The PDK used here is ASAP7 with modified .lib files: the timing, capacitance and power values were changed, while the .lef, .gds and wire RC files are unchanged. All results below are for the modified .lib, and differ from what the original PDK gives.

`config.mk`:
```
export PLATFORM = asap7
export DESIGN_NAME = bram_port_arbiter
export DESIGN_NICKNAME = d
export VERILOG_FILES = /design/src/rtl/bram_arb_pkg.sv /design/src/rtl/bram_arb_pick.sv /design/src/rtl/bram_port_arbiter.sv
export SDC_FILE = /design/constraint.sdc
export NUM_CORES = 1
export LEC_CHECK = 0
export BUFFER_PORTS_ARGS = -buffer_cell BUFx4_ASAP7_75t_R
export CORE_UTILIZATION = 34
export CORNER = TC
export DETAILED_ROUTE_END_ITERATION = 8
export PLACE_DENSITY = 0.85
export SLEW_MARGIN = 10
export SYNTH_ARGS = -nofsm -noshare
export SYNTH_HDL_FRONTEND = slang
export SYNTH_HIERARCHICAL = 1
export SYNTH_MINIMUM_KEEP_SIZE = 0
export SYNTH_SLANG_ARGS = --single-unit
export TC_NLDM_LIB_FILES = /design/modified/asap7sc7p5t_AO_RVT_TT_nldm_211120.lib /design/modified/asap7sc7p5t_INVBUF_RVT_TT_nldm_220122.lib /design/modified/asap7sc7p5t_OA_RVT_TT_nldm_211120.lib /design/modified/asap7sc7p5t_SIMPLE_RVT_TT_nldm_211120.lib /design/modified/asap7sc7p5t_SEQ_RVT_TT_nldm_220123.lib
```
`constraint.sdc`:
```
# times in ps, capacitances in fF
create_clock -name clock -period 640 [get_ports clock]
set_input_delay 96 -clock clock [delete_from_list [all_inputs] [get_ports clock]]
set_output_delay 96 -clock clock [all_outputs]
set_load 2 [all_outputs]
```
`src/rtl/bram_arb_pkg.sv`:
```
// Shared types for the BRAM port arbiter.
// No logic, types and constants only.
// No flow control of its own.
package bram_arb_pkg;

    // Identifies which requester owns a grant or a pending read response.
    typedef enum logic {REQ0 = 1'b0, REQ1 = 1'b1} req_id_t;

    // Arbitration scheme chosen at elaboration time.
    typedef enum {ARB_RR, ARB_FIXED} arb_policy_t;

    // Width of the FIXED-policy starvation counter; holds MAX_STREAK up to 15.
    localparam int STREAK_WIDTH = 4;

endpackage

```
`src/rtl/bram_arb_pick.sv`:
```
// Grant decision for two requesters sharing one BRAM port.
// Purely combinational, zero latency.
// The loser of a tie is told through the grant outputs and is stalled by the parent.
module bram_arb_pick
    import bram_arb_pkg::*;
#(
    parameter arb_policy_t POLICY     = ARB_RR,
    parameter int          MAX_STREAK = 4
) (
    input  logic                    req0,
    input  logic                    req1,
    input  req_id_t                 last_grant,
    input  logic [STREAK_WIDTH-1:0] streak,
    output logic                    grant_valid,
    output req_id_t                 grant_id
);

    localparam logic [STREAK_WIDTH-1:0] STREAK_LIMIT = STREAK_WIDTH'(MAX_STREAK);

    // A lone requester always wins; ties go by alternation or by r0 priority with a starvation cap.
    always_comb begin
        grant_valid = req0 | req1;
        grant_id    = REQ0;
        if (req0 && req1) begin
            if (POLICY == ARB_RR) begin
                grant_id = (last_grant == REQ0) ? REQ1 : REQ0;
            end else begin
                grant_id = (streak == STREAK_LIMIT) ? REQ1 : REQ0;
            end
        end else if (req1) begin
            grant_id = REQ1;
        end
    end

endmodule

```
`src/rtl/bram_port_arbiter.sv`:
```
// Shares one BRAM port between two Avalon-MM requesters and steers read data back.
// Granted request reaches mem_* in the same cycle; readdatavalid follows one cycle later.
// The losing requester sees waitrequest=1 and must hold its request; both stall during reset.
module bram_port_arbiter
    import bram_arb_pkg::*;
#(
    parameter int    ADDRESS_WIDTH  = 12,
    parameter int    BYTE_WIDTH     = 8,
    parameter int    BYTES_PER_WORD = 4,
    parameter string POLICY         = "ROUND_ROBIN",
    parameter int    MAX_STREAK     = 4
) (
    input  logic                                 clock,
    input  logic                                 reset,
    input  logic [ADDRESS_WIDTH-1:0]             r0_address,
    input  logic [BYTES_PER_WORD-1:0]            r0_byteenable,
    input  logic                                 r0_read,
    input  logic                                 r0_write,
    input  logic [BYTES_PER_WORD*BYTE_WIDTH-1:0] r0_writedata,
    output logic [BYTES_PER_WORD*BYTE_WIDTH-1:0] r0_readdata,
    output logic                                 r0_readdatavalid,
    output logic                                 r0_waitrequest,
    input  logic [ADDRESS_WIDTH-1:0]             r1_address,
    input  logic [BYTES_PER_WORD-1:0]            r1_byteenable,
    input  logic                                 r1_read,
    input  logic                                 r1_write,
    input  logic [BYTES_PER_WORD*BYTE_WIDTH-1:0] r1_writedata,
    output logic [BYTES_PER_WORD*BYTE_WIDTH-1:0] r1_readdata,
    output logic                                 r1_readdatavalid,
    output logic                                 r1_waitrequest,
    output logic [ADDRESS_WIDTH-1:0]             mem_address,
    output logic [BYTES_PER_WORD-1:0]            mem_byteenable,
    output logic                                 mem_read,
    output logic                                 mem_write,
    output logic [BYTES_PER_WORD*BYTE_WIDTH-1:0] mem_writedata,
    input  logic [BYTES_PER_WORD*BYTE_WIDTH-1:0] mem_readdata
);

    localparam arb_policy_t ARB_POLICY = (POLICY == "FIXED") ? ARB_FIXED : ARB_RR;

    logic                    req0;
    logic                    req1;
    logic                    pick_valid;
    req_id_t                 pick_id;
    logic                    grant_valid;
    req_id_t                 grant_id;
    req_id_t                 last_grant;
    logic [STREAK_WIDTH-1:0] streak;
    logic                    rv_valid;
    req_id_t                 rv_id;

    assign req0 = r0_read | r0_write;
    assign req1 = r1_read | r1_write;

    bram_arb_pick #(
        .POLICY     (ARB_POLICY),
        .MAX_STREAK (MAX_STREAK)
    ) u_pick (
        .req0        (req0),
        .req1        (req1),
        .last_grant  (last_grant),
        .streak      (streak),
        .grant_valid (pick_valid),
        .grant_id    (pick_id)
    );

    // Nothing is accepted while reset is held, regardless of what the requesters present.
    assign grant_valid = pick_valid & ~reset;
    assign grant_id    = pick_id;

    assign r0_waitrequest = reset | (req0 & ~(grant_valid & (grant_id == REQ0)));
    assign r1_waitrequest = reset | (req1 & ~(grant_valid & (grant_id == REQ1)));

    // Read data is broadcast unregistered; only readdatavalid says whose it is.
    assign r0_readdata      = mem_readdata;
    assign r1_readdata      = mem_readdata;
    assign r0_readdatavalid = rv_valid & ~reset & (rv_id == REQ0);
    assign r1_readdatavalid = rv_valid & ~reset & (rv_id == REQ1);

    // Steer the winner onto the BRAM port; an idle port shows r0's address/data with no strobe.
    always_comb begin
        mem_address    = r0_address;
        mem_byteenable = r0_byteenable;
        mem_writedata  = r0_writedata;
        mem_read       = 1'b0;
        mem_write      = 1'b0;
        if (grant_valid) begin
            if (grant_id == REQ1) begin
                mem_address    = r1_address;
                mem_byteenable = r1_byteenable;
                mem_writedata  = r1_writedata;
                mem_write      = r1_write;
                mem_read       = r1_read & ~r1_write;
            end else begin
                mem_write      = r0_write;
                mem_read       = r0_read & ~r0_write;
            end
        end
    end

    // Track the response owner, the last winner, and how long r1 has been starved by r0.
    always_ff @(posedge clock) begin
        if (reset) begin
            rv_valid   <= 1'b0;
            rv_id      <= REQ0;
            last_grant <= REQ1;
            streak     <= '0;
        end else begin
            rv_valid <= mem_read;
            if (grant_valid) begin
                rv_id      <= grant_id;
                last_grant <= grant_id;
            end
            if (!req1 || (grant_valid && grant_id == REQ1)) begin
                streak <= '0;
            end else if (grant_valid && grant_id == REQ0 && streak != '1) begin
                streak <= streak + STREAK_WIDTH'(1);
            end
        end
    end

    // A simultaneous read and write from one requester is a protocol error; it is served as a write.
    r0_rw_exclusive: assert property (@(posedge clock) disable iff (reset) !(r0_read && r0_write));
    r1_rw_exclusive: assert property (@(posedge clock) disable iff (reset) !(r1_read && r1_write));

endmodule

```
`asap7_excerpts/config.mk`:
```
# Some lines of asap7/config.mk
# A value set with ?= is a default, which the design's own settings replace.
export DONT_USE_CELLS          = *x1p*_ASAP7* *xp*_ASAP7*
export DONT_USE_CELLS          += SDF* ICG*
export IO_PLACER_H             ?= M4
export IO_PLACER_V             ?= M5
export PLACE_DENSITY ?= 0.60
export MIN_ROUTING_LAYER       ?= M2
export MIN_CLK_ROUTING_LAYER   ?= M4
export MAX_ROUTING_LAYER       ?= M7
```
`asap7_excerpts/tech.lef`:
```
# Some lines of asap7/lef/asap7_tech_1x_201209.lef
LAYER M2
  TYPE ROUTING ;
  DIRECTION HORIZONTAL ;
  WIDTH 0.018 ;
  PITCH 0.045 0.036 ;
END M2
LAYER M3
  TYPE ROUTING ;
  DIRECTION VERTICAL ;
  PITCH 0.036 ;
  WIDTH 0.018 ;
END M3
LAYER M4
  TYPE ROUTING ;
  DIRECTION HORIZONTAL ;
  PITCH 0.048 ;
  WIDTH 0.024 ;
END M4
LAYER M5
  TYPE ROUTING ;
  DIRECTION VERTICAL ;
  PITCH 0.048 ;
  WIDTH 0.024 ;
END M5
LAYER M6
  TYPE ROUTING ;
  DIRECTION HORIZONTAL ;
  PITCH 0.064 ;
  WIDTH 0.032 ;
END M6
LAYER M7
  TYPE ROUTING ;
  DIRECTION VERTICAL ;
  PITCH 0.064 ;
  WIDTH 0.032 ;
  TYPE ROUTING ;
  DIRECTION VERTICAL ;
END M7
# Some lines of asap7/lef/asap7sc7p5t_28_R_1x_220121a.lef
SITE asap7sc7p5t
  CLASS CORE ;
  SIZE 0.054 BY 0.270 ;
END asap7sc7p5t
```
`asap7_excerpts/setRC.tcl`:
```
# Some lines of asap7/setRC.tcl
# Resistance in kohm and capacitance in fF, per um of wire. Final timing uses extracted values instead.
set_layer_rc -layer M2 -resistance 4.62311E-02 -capacitance 1.84542E-01
set_layer_rc -layer M3 -resistance 3.63251E-02 -capacitance 1.53955E-01
set_layer_rc -layer M4 -resistance 2.03083E-02 -capacitance 1.89434E-01
set_layer_rc -layer M5 -resistance 1.93005E-02 -capacitance 1.71593E-01
set_layer_rc -layer M6 -resistance 1.18619E-02 -capacitance 1.76146E-01
set_layer_rc -layer M7 -resistance 1.25311E-02 -capacitance 1.47030E-01
set_wire_rc -signal -resistance 3.23151E-02 -capacitance 1.73323E-01
set_wire_rc -clock -resistance 5.13971E-02 -capacitance 1.44549E-01
```
`asap7_excerpts/modified/cells.lib`:
```
/* Modified .lib (not the original ASAP7 values) */
/* An excerpt, not the whole library; the values are the modified ones that the flow read. Cells:
   for some kinds of gate, the type with the most instances after synthesis (run 1). It also covers
   part of the worst setup path after synthesis (run 1). Delay tables are given for some arcs of
   that path, cut to the rows and columns near its slews and loads. Where several tables fit an
   arc's edges, the slowest sets its delay; tables that set no delay on this path are left out.
   Further tables are examples, with their first few index points only. Units and nominal
   conditions, the same in each file, are given once. Everything else is left out. */
/* /design/modified/asap7sc7p5t_AO_RVT_TT_nldm_211120.lib (modified) */
library (asap7sc7p5t_AO_RVT_TT_nldm_211120) {
  delay_model : table_lookup;
  capacitive_load_unit (1,ff);
  leakage_power_unit : "1pW";
  time_unit : "1ps";
  voltage_unit : "1V";
  input_threshold_pct_fall : 50;
  input_threshold_pct_rise : 50;
  nom_voltage : 0.7;
  output_threshold_pct_fall : 50;
  output_threshold_pct_rise : 50;
  slew_lower_threshold_pct_fall : 10;
  slew_lower_threshold_pct_rise : 10;
  slew_upper_threshold_pct_fall : 90;
  slew_upper_threshold_pct_rise : 90;
  lu_table_template (delay_template_7x7_x1) {
    variable_1 : input_net_transition;
    variable_2 : total_output_net_capacitance;
  }
  power_lut_template (power_template_7x7_x1) {
    variable_1 : input_transition_time;
    variable_2 : total_output_net_capacitance;
  }
  cell (AO21x1_ASAP7_75t_R) {
    area : 0.08748;
    leakage_power () {
      value : 111.626;
    }
    pin (Y) {
      direction : output;
      function : "(A1 * A2) + (B)";
      timing () {
        related_pin : "B";
        timing_sense : positive_unate;
        timing_type : combinational;
        when : "(!A1 * A2)";
        cell_rise (delay_template_7x7_x1) {
          index_1 ("10, 20");
          index_2 ("1.44, 2.88");
          values ( \
            "20.6519, 27.1479", \
            "23.9572, 30.4665" \
          );
        }
      }
      internal_power () {
        related_pin : "B";
        when : "(!A1 * !A2)";
        rise_power (power_template_7x7_x1) {
          index_1 ("5, 10, 20");
          index_2 ("0.72, 1.44");
          values ( \
            "0.0656968, 0.0683319", \
            "0.0629928, 0.065479", \
            "0.0603434, 0.0624388" \
          );
        }
      }
    }
    pin (A1) {
      direction : input;
      capacitance : 0.589387;
    }
    pin (A2) {
      direction : input;
      capacitance : 0.604221;
    }
    pin (B) {
      direction : input;
      capacitance : 0.604981;
    }
  }
}
/* /design/modified/asap7sc7p5t_INVBUF_RVT_TT_nldm_220122.lib (modified) */
library (asap7sc7p5t_INVBUF_RVT_TT_nldm_211120) {
  lu_table_template (delay_template_7x7_x1) {
    variable_1 : input_net_transition;
    variable_2 : total_output_net_capacitance;
  }
  power_lut_template (power_template_7x7_x1) {
    variable_1 : input_transition_time;
    variable_2 : total_output_net_capacitance;
  }
  cell (BUFx2_ASAP7_75t_R) {
    area : 0.0729;
    leakage_power () {
      value : 120.055;
    }
    pin (Y) {
      direction : output;
      function : "A";
      timing () {
        related_pin : "A";
        timing_sense : positive_unate;
        timing_type : combinational;
        cell_fall (delay_template_7x7_x1) {
          index_1 ("10, 20, 40");
          index_2 ("1.44, 2.88, 5.76");
          values ( \
            "40.3086, 46.4494, 56.9762", \
            "47.6686, 53.6382, 64.031", \
            "60.5426, 66.8432, 77.4114" \
          );
        }
      }
      internal_power () {
        related_pin : "A";
        rise_power (power_template_7x7_x1) {
          index_1 ("5, 10");
          index_2 ("1.44, 2.88, 5.76");
          values ( \
            "0.139034, 0.145683, 0.151687", \
            "0.136118, 0.142215, 0.149014" \
          );
        }
      }
    }
    pin (A) {
      direction : input;
      capacitance : 0.582364;
    }
  }
  cell (INVx1_ASAP7_75t_R) {
    area : 0.04374;
    leakage_power () {
      value : 38.8807;
    }
    pin (Y) {
      direction : output;
      function : "!A";
      timing () {
        related_pin : "A";
        timing_sense : negative_unate;
        timing_type : combinational;
        cell_rise (delay_template_7x7_x1) {
          index_1 ("5, 10");
          index_2 ("0.72, 1.44, 2.88");
          values ( \
            "9.67001, 13.7777, 21.8057", \
            "12.1791, 16.2623, 24.2381" \
          );
        }
      }
    }
    pin (A) {
      direction : input;
      capacitance : 0.595131;
    }
  }
}
/* /design/modified/asap7sc7p5t_OA_RVT_TT_nldm_211120.lib (modified) */
library (asap7sc7p5t_OA_RVT_TT_nldm_211120) {
  lu_table_template (delay_template_7x7_x1) {
    variable_1 : input_net_transition;
    variable_2 : total_output_net_capacitance;
  }
  power_lut_template (power_template_7x7_x1) {
    variable_1 : input_transition_time;
    variable_2 : total_output_net_capacitance;
  }
  cell (OA21x2_ASAP7_75t_R) {
    area : 0.10206;
    leakage_power () {
      value : 184.935;
    }
    pin (Y) {
      direction : output;
      function : "(A1 * B) + (A2 * B)";
      timing () {
        related_pin : "A2";
        timing_sense : positive_unate;
        timing_type : combinational;
        cell_rise (delay_template_7x7_x1) {
          index_1 ("20, 40");
          index_2 ("1.44, 2.88, 5.76");
          values ( \
            "47.1532, 54.1231, 66.0683", \
            "57.2609, 64.3263, 76.3601" \
          );
        }
      }
      internal_power () {
        related_pin : "B";
        when : "(!A1 * A2)";
        rise_power (power_template_7x7_x1) {
          index_1 ("5, 10, 20");
          index_2 ("1.44, 2.88");
          values ( \
            "0.142455, 0.149339", \
            "0.139418, 0.146094", \
            "0.135986, 0.139076" \
          );
        }
      }
    }
    pin (A1) {
      direction : input;
      capacitance : 0.709996;
    }
    pin (A2) {
      direction : input;
      capacitance : 0.74866;
    }
    pin (B) {
      direction : input;
      capacitance : 0.732997;
    }
  }
}
/* /design/modified/asap7sc7p5t_SIMPLE_RVT_TT_nldm_211120.lib (modified) */
library (asap7sc7p5t_SIMPLE_RVT_TT_nldm_211120) {
  lu_table_template (delay_template_7x7_x1) {
    variable_1 : input_net_transition;
    variable_2 : total_output_net_capacitance;
  }
  cell (AND3x1_ASAP7_75t_R) {
    area : 0.08748;
    leakage_power () {
      value : 111.844;
    }
    pin (Y) {
      direction : output;
      function : "(A * B * C)";
      timing () {
        related_pin : "A";
        timing_sense : positive_unate;
        timing_type : combinational;
        cell_rise (delay_template_7x7_x1) {
          index_1 ("5, 10");
          index_2 ("0.72, 1.44");
          values ( \
            "36.3593, 42.6381", \
            "38.5103, 44.8676" \
          );
        }
      }
    }
    pin (A) {
      direction : input;
      capacitance : 0.707706;
    }
    pin (B) {
      direction : input;
      capacitance : 0.663618;
    }
    pin (C) {
      direction : input;
      capacitance : 0.662748;
    }
  }
  cell (NAND2x1_ASAP7_75t_R) {
    area : 0.08748;
    leakage_power () {
      value : 88.4984;
    }
    pin (Y) {
      direction : output;
      function : "(!A) + (!B)";
    }
    pin (A) {
      direction : input;
      capacitance : 0.92087;
    }
    pin (B) {
      direction : input;
      capacitance : 0.921008;
    }
  }
  cell (NAND2x2_ASAP7_75t_R) {
    area : 0.1458;
    pin (Y) {
      direction : output;
      function : "(!A) + (!B)";
      timing () {
        related_pin : "B";
        timing_sense : negative_unate;
        timing_type : combinational;
        cell_rise (delay_template_7x7_x1) {
          index_1 ("10, 20, 40");
          index_2 ("2.88, 5.76, 11.52, 23.04");
          values ( \
            "15.2141, 21.9135, 35.1343, 61.2284", \
            "19.288, 25.9936, 39.1568, 65.4124", \
            "25.8169, 34.2936, 47.8935, 73.9113" \
          );
        }
      }
    }
    pin (A) {
      direction : input;
      capacitance : 1.78751;
    }
    pin (B) {
      direction : input;
      capacitance : 1.89675;
    }
  }
  cell (NOR2x1_ASAP7_75t_R) {
    area : 0.08748;
    leakage_power () {
      value : 132.942;
    }
    pin (Y) {
      direction : output;
      function : "(!A * !B)";
      timing () {
        related_pin : "A";
        timing_sense : negative_unate;
        timing_type : combinational;
        cell_rise (delay_template_7x7_x1) {
          index_1 ("5, 10, 20");
          index_2 ("0.72, 1.44");
          values ( \
            "10.5406, 13.727", \
            "12.2483, 15.4599", \
            "14.9596, 18.5332" \
          );
        }
      }
    }
    pin (A) {
      direction : input;
      capacitance : 1.24169;
    }
    pin (B) {
      direction : input;
      capacitance : 1.2613;
    }
  }
  cell (OR2x2_ASAP7_75t_R) {
    area : 0.08748;
    leakage_power () {
      value : 132.164;
    }
    pin (Y) {
      direction : output;
      function : "(A) + (B)";
      timing () {
        related_pin : "A";
        timing_sense : positive_unate;
        timing_type : combinational;
        cell_fall (delay_template_7x7_x1) {
          index_1 ("5, 10, 20, 40");
          index_2 ("1.44, 2.88");
          values ( \
            "33.5402, 38.4847", \
            "35.5198, 40.4496", \
            "39.2679, 44.2008", \
            "45.9603, 50.9348" \
          );
        }
      }
    }
    pin (A) {
      direction : input;
      capacitance : 0.435777;
    }
    pin (B) {
      direction : input;
      capacitance : 0.447857;
    }
  }
}
/* /design/modified/asap7sc7p5t_SEQ_RVT_TT_nldm_220123.lib (modified) */
library (asap7sc7p5t_SEQ_RVT_TT_nldm_220123) {
  lu_table_template (delay_template_7x7) {
    variable_1 : input_net_transition;
    variable_2 : total_output_net_capacitance;
  }
  cell (DFFHQNx1_ASAP7_75t_R) {
    area : 0.2916;
    leakage_power () {
      value : 213.655;
    }
    pin (QN) {
      direction : output;
      function : "IQN";
      timing () {
        related_pin : "CLK";
        timing_sense : non_unate;
        timing_type : rising_edge;
        cell_rise (delay_template_7x7) {
          index_1 ("5, 10, 20");
          index_2 ("0.72, 1.44");
          values ( \
            "58.607, 64.6981", \
            "60.7641, 66.8621", \
            "64.837, 70.9368" \
          );
        }
      }
    }
    pin (CLK) {
      direction : input;
      capacitance : 0.493725;
    }
    pin (D) {
      direction : input;
      capacitance : 0.581175;
    }
    ff (IQN,IQNN) {
      clocked_on : "CLK";
      next_state : "!D";
    }
  }
}
```
(results with the modified .lib)
== After elaboration in Yosys (flattened, before gate mapping) ==
Index checks and enable logic that the tools add are counted.
Cells by class
  bitwise gates (word level): 22
  reductions and logical operators: 1
  mux-type cells: 13
Operators by type and width (number)
  $mux 32: 2
  $mux 12: 2
  $and 1x1->1: 10
  $mux 4: 2
  $mux 1: 7
  $not 1->1: 7
  $or 1x1->1: 5
  $logic_and 1x1->1: 1
Word-level totals
  register bits after elaboration: 3
  bits of input ports: 134
  output and inout bits: 118
  logic and storage cells: 39

== Longest topological paths before layout ==
Gate-level depths: netlist (run 1).
  depth after elaboration: 8
  gate-level depth with buffers: 8
  mapped depth without buffers: 6

== Cells and area by module ==
Netlist (run 1), hierarchy kept.
By module, submodules not included
  bram_port_arbiter: sequential area each 2.041 sq um, instances 1, cells an instance 232, area each 22.584 sq um
  bram_arb_pick: sequential area each 0.000 sq um, instances 1, cells an instance 3, area each 0.248 sq um

== Least setup slack after synthesis (run 1) ==
Ideal clock, no wire load.
  path kind: input port to output port
  start: in r0_read
  end: out mem_writedata[23]
  path slack: 109.7 ps
  required time: 544.0 ps
  buffers on the path: 3
  data arrival time: 434.3 ps
  stages: 8
  path through: OR2x2 -> BUFx2 -> OR2x2 -> BUFx6f -> NAND2x2 -> BUFx6f -> OA21x2 -> AO21x1
On the way
  elaborated cells between the ends (all ways): 7
  those cells by class: 3 x mux; 3 x bitwise; 1 x reduce/logical
RTL lines
  start, declared: RTL line bram_port_arbiter.sv:17  | input logic r0_read,
  $or 1x1->1: RTL line bram_port_arbiter.sv:52  | assign req0 = r0_read | r0_write;
  named net req0: RTL line bram_port_arbiter.sv:41  | logic req0;
  $or 1x1->1: RTL line bram_arb_pick.sv:22  | grant_valid = req0 | req1;
  named net pick_valid: RTL line bram_port_arbiter.sv:43  | logic pick_valid;
  $and 1x1->1: RTL line bram_port_arbiter.sv:68  | assign grant_valid = pick_valid & ~reset;
  $mux 32: RTL line bram_port_arbiter.sv:87  | if (grant_valid) begin
  end, declared: RTL line bram_port_arbiter.sv:35  | output logic [BYTES_PER_WORD*BYTE_WIDTH-1:0] mem_writedata,
The timed path passes the listed nets, and every way through them passes these cells.

== Worst setup path in the final report (run 1) ==
  start: in r0_write
  end: out mem_read
On the way
  elaborated cells between the ends (all ways): 9
  those cells by class: 3 x mux; 5 x bitwise; 1 x reduce/logical
RTL lines
  start, declared: RTL line bram_port_arbiter.sv:18  | input logic r0_write,
  $or 1x1->1: RTL line bram_port_arbiter.sv:52
  $or 1x1->1: RTL line bram_arb_pick.sv:22
  named net pick_valid: RTL line bram_port_arbiter.sv:43
  $and 1x1->1: RTL line bram_port_arbiter.sv:68
  $mux 1: RTL line bram_port_arbiter.sv:87
  end, declared: RTL line bram_port_arbiter.sv:33  | output logic mem_read,
The timed path passes the listed nets, and every way through them passes these cells.

== The excerpt's cells in the synthesized netlist (run 1) ==
Cells by type
  BUFx2: number 65, area 4.738 sq um
  OA21x2: number 49, area 5.001 sq um
  AO21x1: number 40, area 3.499 sq um
  INVx1: number 13, area 0.569 sq um
  DFFHQNx1: number 7, area 2.041 sq um
  AND3x1: number 4, area 0.350 sq um
  NOR2x1: number 3, area 0.262 sq um
  OR2x2: number 3, area 0.262 sq um
  NAND2x1: number 2, area 0.175 sq um
  NAND2x2: number 1, area 0.146 sq um
  other types (18): number 48, area 5.788 sq um
  all cells: number 235, area 22.832 sq um

== Slew, load and delay along the worst setup path after synthesis (run 1) ==
Ideal clock, no wire load.
Start of the path
  path kind: input port to output port
  arrival at the input port: 96.0 ps
Arcs
  OR2x2: arc A -> Y, edges fall -> fall, input transition 0.0 ps, fanout 1, load capacitance 0.58 fF, cell delay 28.6 ps
  BUFx2: arc A -> Y, edges fall -> fall, input transition 12.0 ps, fanout 3, load capacitance 2.20 fF, cell delay 45.0 ps
  OR2x2: arc A -> Y, edges fall -> fall, input transition 24.3 ps, fanout 1, load capacitance 1.31 fF, cell delay 40.3 ps
  BUFx6f: arc A -> Y, edges fall -> fall, input transition 15.7 ps, fanout 8, load capacitance 7.66 fF, cell delay 46.4 ps
  NAND2x2: arc B -> Y, edges fall -> rise, input transition 26.9 ps, fanout 7, load capacitance 9.76 fF, cell delay 38.1 ps
  BUFx6f: arc A -> Y, edges rise -> rise, input transition 59.5 ps, fanout 10, load capacitance 7.74 fF, cell delay 64.1 ps
  OA21x2: arc A2 -> Y, edges rise -> rise, input transition 34.2 ps, fanout 1, load capacitance 0.60 fF, cell delay 50.2 ps
  AO21x1: arc B -> Y, edges rise -> rise, input transition 17.3 ps, fanout 1, load capacitance 2.00 fF, cell delay 25.6 ps
End of the path
  data arrival time: 434.3 ps
  required time: 544.0 ps
  path slack: 109.7 ps

(results with the modified .lib)
==> out/results.ini, run 1 <==
[final_layout]
drive_gt1_share_pct = 79.93
utilization_pct = 55.98
n_antenna_cell = 0
area_delta_synth_final_pct = 57.62
nNetsFinal = 424
n_fill_cell = 303
instances_no_fill = 343
fin_area_um2 = 30.63

[min_path]
holdPathEnd = rv_valid
hold_path.class = in2reg
hold_depth = 2
min-delay-start = r0_read

[clock_network]
cts_sinks = 3
cts_hold_buf = 0
cts_tree = built
cts_resized = 0
clk_path_buf_depth = 2
insertion_delay_ps = 78
cts_max_level = 1
cts_setup_buffers = 0
path_clk_slew_ps = 22
cts_buffers = 3
root_buffer = BUFx2

[routing]
wl_m2_um = 179
wl_m3_um = 247
vias_per_cell = 6.248
drt_iter0_drc = 13
wl_per_cell_um = 1.869
first_pass_iters = 2
via_count = 2143
route.m4.wl_um = 99
post-route-drc-count = 0
finalWirelength_um = 641
drt.antenna.violating_nets = 0

[critical_path]
path_class = in2out
critical_path.max_stage_delay_ps = 85
rr_startpoint = last_grant
arrival_ps = 501
cp_cell_sequence = BUFx4 -> OR2x2 -> OR2x2 -> NAND2x2 -> NOR2x2 -> AO33x2 -> BUFx4
crit_family = simple AND/OR/NAND/NOR gates
cp-end-kind = primary output
worst-path-buf-inv = 2
r2r_end = rv_valid
critPathLaunchType = primary input
worstRegToRegCells = 5
path_max_fanout = 51
worstPathRequired_ps = 544
cp_slowest_cell = AO33x2
r2r_slack_ps = 320

[floorplanning]
fp-row-count = 27
core_area_um2 = 54.72
io_pins = 252
initial_core_util_pct = 35.52
die_h_um = 9.560
fp.dieW_um = 9.560
dieArea_um2 = 91.39

[power_and_ir_drop]
ir_worst_vdd_uv = 442.0
leakagePower_nw = 27.50
power_mw = 0.06968
powerDensity_nw_per_um2 = 2275

[timing]
relSlewSlack_pct = 34.26
fin_crit_ps = 597.1
finClkSkew_ps = 4.079
period_share_pct = 93.30
setup_viol = 0
timing.final.ws_setup_ps = 42.90
rsz0062_at_grt = false
fin_hold_ws_ps = 78.41
finalSetupTns_ps = 0
maxClockFrequency_mhz = 1675
report.final.slew_viol_count = 0
tightestPinTransition_ps = 210.4
hold_violations = 0

[placement]
dp_hpwl_um = 539.3
place_inst = 339
dp_slack_ps = 41.27
gp_congestion = 0.5340
dpl-instance-area_um2 = 30.34
portBuffers = 155

[yosys]
postSynthAreaPerCell_um2 = 0.09255
syn_nets = 344
yosys_warnings = 33
synth.cell_area_um2 = 19.44
syn_inst = 210

[job]
cap_violations = 0

[global_routing]
grtUsageTotal_pct = 8.303
grt-ovfl-total = 0
grt_max_degree = 52
grt_pass1_vias = 2184
grt_pass1_wl_um = 983

[outcome]
status = completed

-- placed cells by master (no fill, tap or decap) --
master    count
AND3x1        2
AO21x1       40
AO21x2       11
AO22x2        1
AO33x2        2
AOI21x1       1
BUFx2         4
BUFx4       155
BUFx6f        3
DFFHQNx1      3
INVx1         9
INVx2         1
NAND2x1       2
NAND2x2       1
NOR2x2        1
OA211x2       1
OA21x2       48
OR2x2         3
OR3x1         1
-- routing by layer --
| layer | global-route usage [%] | part of all wire [%] |
|---|---|---|
| M6 | 0.8830 | 1.1 |
| M7 | 0 | 0 |
| M3 | 14.50 | 39 |
| M2 | 14.36 | 28 |
| M4 | 4.593 | 15 |
| M5 | 7.438 | 17 |
-- power breakdown --
group / internal (mW) / total, mW / switching [mW]
registers: 0.00320 / 0.00348 / 0.000279
clock network: 0.00490 / 0.00821 / 0.00331
logic: 0.0333 / 0.0580 / 0.0247
-- area by class of cell --
type | count | area [um^2] | area share [%]
repair buffers | 158 | 16.26 | 53.07
multi-input cells | 114 | 11.18 | 36.51
well taps | 54 | 1.575 | 5.140
flip-flops and latches | 3 | 0.8748 | 2.856
inverters | 10 | 0.4520 | 1.475
clock buffers | 4 | 0.2916 | 0.9519
-- state kept, by name, summed over array words and instances, names as in the netlist --
name        cells
rv_id           1
last_grant      1
rv_valid        1
-- how the worst max path moves through the flow --
stage | slack (ps) | endpoint | startpoint | depth (start not counted)
global placement | 44 | mem_read | r0_write | 7
floorplan | 119 | mem_read | r0_read | 8
CTS | 41 | mem_read | r0_write | 7
detailed placement | 41 | mem_read | r0_write | 7
finish | 43 | mem_read | r0_write | 7
global route | 28 | mem_read | r0_write | 7
Power figures use the tool's default switching activity.
==> run 2, diff against run 1 <==
--- a/config.mk
+++ b/config.mk
@@ -10,6 +10,7 @@
 export CORNER = TC
 export DETAILED_ROUTE_END_ITERATION = 8
 export PLACE_DENSITY = 0.85
+export REMOVE_ABC_BUFFERS = 1
 export SLEW_MARGIN = 10
 export SYNTH_ARGS = -nofsm -noshare
 export SYNTH_HDL_FRONTEND = slang
(results with the modified .lib)
==> out/results.ini, run 2 (same netlist as run 1, synthesis figures left out) <==
[outcome]
status = completed  ; unchanged

[placement]
dpl-instance-area_um2 = 30.43  ; was 30.34 um^2
gp_congestion = 0.5553  ; was 0.5340
portBuffers = 155  ; unchanged
dp_hpwl_um = 840.8  ; was 539.3 um

[global_routing]
grt_pass1_wl_um = 1267  ; was 983 um
grt.busiest_layer = M4  ; was M3
use_m2_pct = 15.51  ; was 14.36%
grt-ovfl-total = 0  ; unchanged
grt.m3_usage_pct = 13.30  ; was 14.50%
grtUsageTotal_pct = 11.81  ; was 8.303%
grt_max_degree = 52  ; unchanged
grt_use_m4_pct = 16.90  ; was 4.593%
grt_pass1_vias = 2234  ; was 2184

[power_and_ir_drop]
clockPowerShare_pct = 11.2  ; was 11.8%
switching_power_mw = 0.02839  ; was 0.02827 mW
leakagePower_nw = 27.67  ; was 27.50 nW
power_mw = 0.06990  ; was 0.06968 mW
powerDensity_nw_per_um2 = 2269  ; was 2275 nW/um^2
pwr-share-seq_pct = 5.0  ; about the same
ir_worst_vdd_uv = 362.4  ; was 442.0 uV
power_frac_comb_pct = 83.8  ; was 83.2%
p_int_mw = 0.04149  ; was 0.04138 mW
switching_share_pct = 40.61  ; was 40.57%

[routing]
wl_m3_um = 233  ; was 247 um
drt_iter0_drc = 56  ; was 13
post-route-drc-count = 0  ; unchanged
drt.antenna.violating_nets = 0  ; unchanged
route.m4.wl_um = 275  ; was 99 um
finalWirelength_um = 941  ; was 641 um
vias_per_cell = 6.397  ; was 6.248
first_pass_iters = 3  ; was 2
via_count = 2207  ; was 2143
wl_per_cell_um = 2.728  ; was 1.869 um
wl_m2_um = 197  ; was 179 um

[floorplanning]
die_h_um = 9.560  ; unchanged
fp-row-count = 27  ; unchanged
initial_core_util_pct = 35.52  ; unchanged
fp.dieW_um = 9.560  ; unchanged
core_area_um2 = 54.72  ; unchanged
dieArea_um2 = 91.39  ; unchanged
io_pins = 252  ; unchanged

[final_layout]
n_antenna_cell = 0  ; unchanged
fin_area_um2 = 30.81  ; was 30.63 um^2
utilization_pct = 56.30  ; was 55.98%
n_fill_cell = 309  ; was 303
largestRegisters = last_grant x1, rv_id x1, rv_valid x1  ; unchanged
drive_gt1_share_pct = 79.73  ; was 79.93%
area_delta_synth_final_pct = 58.52  ; was 57.62%
layout_common_cells = 155 x BUFx4, 48 x OA21x2, 40 x AO21x1  ; unchanged
nNetsFinal = 426  ; was 424
final_common_cell = BUFx4  ; unchanged

[timing]
setup_viol = 0  ; unchanged
period_share_pct = 96.71  ; was 93.30%
tightestPinTransition_ps = 196.6  ; was 210.4 ps
finalSetupTns_ps = 0  ; unchanged
hold_violations = 0  ; unchanged
report.final.slew_viol_count = 0  ; unchanged
fin_crit_ps = 618.9  ; was 597.1 ps
rsz0062_at_grt = false  ; unchanged
maxClockFrequency_mhz = 1616  ; was 1675 MHz
finClkSkew_ps = 2.685  ; was 4.079 ps
relSlewSlack_pct = 38.57  ; was 34.26%

[clock_network]
cts_sinks = 3  ; unchanged
cts_tree = built  ; unchanged
cts_setup_buffers = 0  ; unchanged
cts_buffers = 3  ; unchanged
root_buffer = BUFx2  ; unchanged
insertion_delay_ps = 75  ; was 78 ps
cts_max_level = 1  ; unchanged
clk_path_buf_depth = 2  ; unchanged
cts_resized = 0  ; unchanged
path_clk_slew_ps = 19  ; was 22 ps

[critical_path]
path_max_fanout = 20  ; was 51
cp_cell_sequence = BUFx4 -> OR2x2 -> OR2x2 -> NAND2x2 -> BUFx6f -> OA21x2 -> AO21x1 -> BUFx4  ; was BUFx4 -> OR2x2 -> OR2x2 -> NAND2x2 -> NOR2x2 -> AO33x2 -> BUFx4
arrival_ps = 523  ; was 501 ps
cp_slowest_cell = BUFx6f  ; was AO33x2
worstPathRequired_ps = 544  ; about the same
path_class = in2out  ; unchanged
critical_path.max_stage_delay_ps = 86  ; was 85 ps
critPathLaunchType = primary input  ; unchanged
cp-end-kind = primary output  ; unchanged

[job]
cap_violations = 0  ; unchanged

[min_path]
hold_path.class = in2reg  ; unchanged

==> run 2: cell count changes in the layout (fill, tap and decap cells not counted) <==
cell,delta
NOR2x1,+1
BUFx3,+1
==> run 2: worst max-delay path, delay by kind of cell <==
family                 cells  cell delay [ps]
AND/OR/NAND/NOR            3              150
AO/OA/AOI/OAI              2               84
buffers and inverters      3              187
==> run 2: worst paths after layout <==
path	from	endpoint	slack, ps	depth (start not counted)
hold / removal	r0_read	rv_valid	81	2
setup / recovery	r0_write	mem_writedata[3]	21	8
hold reg to reg	last_grant	last_grant	86	2
setup reg to reg	last_grant	rv_valid	279	5
==> run 2: power groups by stage <==
stage	clock, mW	combinational (mW)	sequential, mW
6_report	0.00784	0.0586	0.00348
5_1_grt	0.00830	0.0612	0.00352
4_1_cts	0.00788	0.0588	0.00348
3_5_place_dp	0	0.0587	0.00359
3_3_place_gp	0	0.0583	0.00359
2_1_floorplan	0	0.0257	0.00357
==> run 2: area by class of cell <==
class	instances	area [um^2]	share of cell area (%)
inverters	10	0.4520	1.467
repair buffers	159	16.34	53.05
multi-input cells	115	11.27	36.58
clock buffers	4	0.2916	0.9465
flip-flops and latches	3	0.8748	2.840
well taps	54	1.575	5.111
==> run 2: through the flow <==
| step | hold WS [ps] | std cells | setup slack [ps] |
|---|---|---|---|
| finish | 81.45 | 345 | 21.08 |
| global route | 78.22 | 345 | 4.963 |
| CTS | 81.00 | 344 | 4.414 |
| detailed placement | 85.56 | 340 | 4.540 |
| global placement | 84.18 | 340 | 6.580 |
| floorplan | 81.48 | 127 | 37.58 |
==> run 2: what timing repair did <==
action,CTS,global route
hold buffers,0,0
endpoints found under the hold margin,0,0
endpoints found under the setup margin,0,1
==> run 2: routing by layer <==
metal  vias up  share of wire (%)
M7           -                  0
M6          10                3.7
M5          37                 21
M4         171                 29
M3         219                 25
M2         956                 21
M1         814                  -
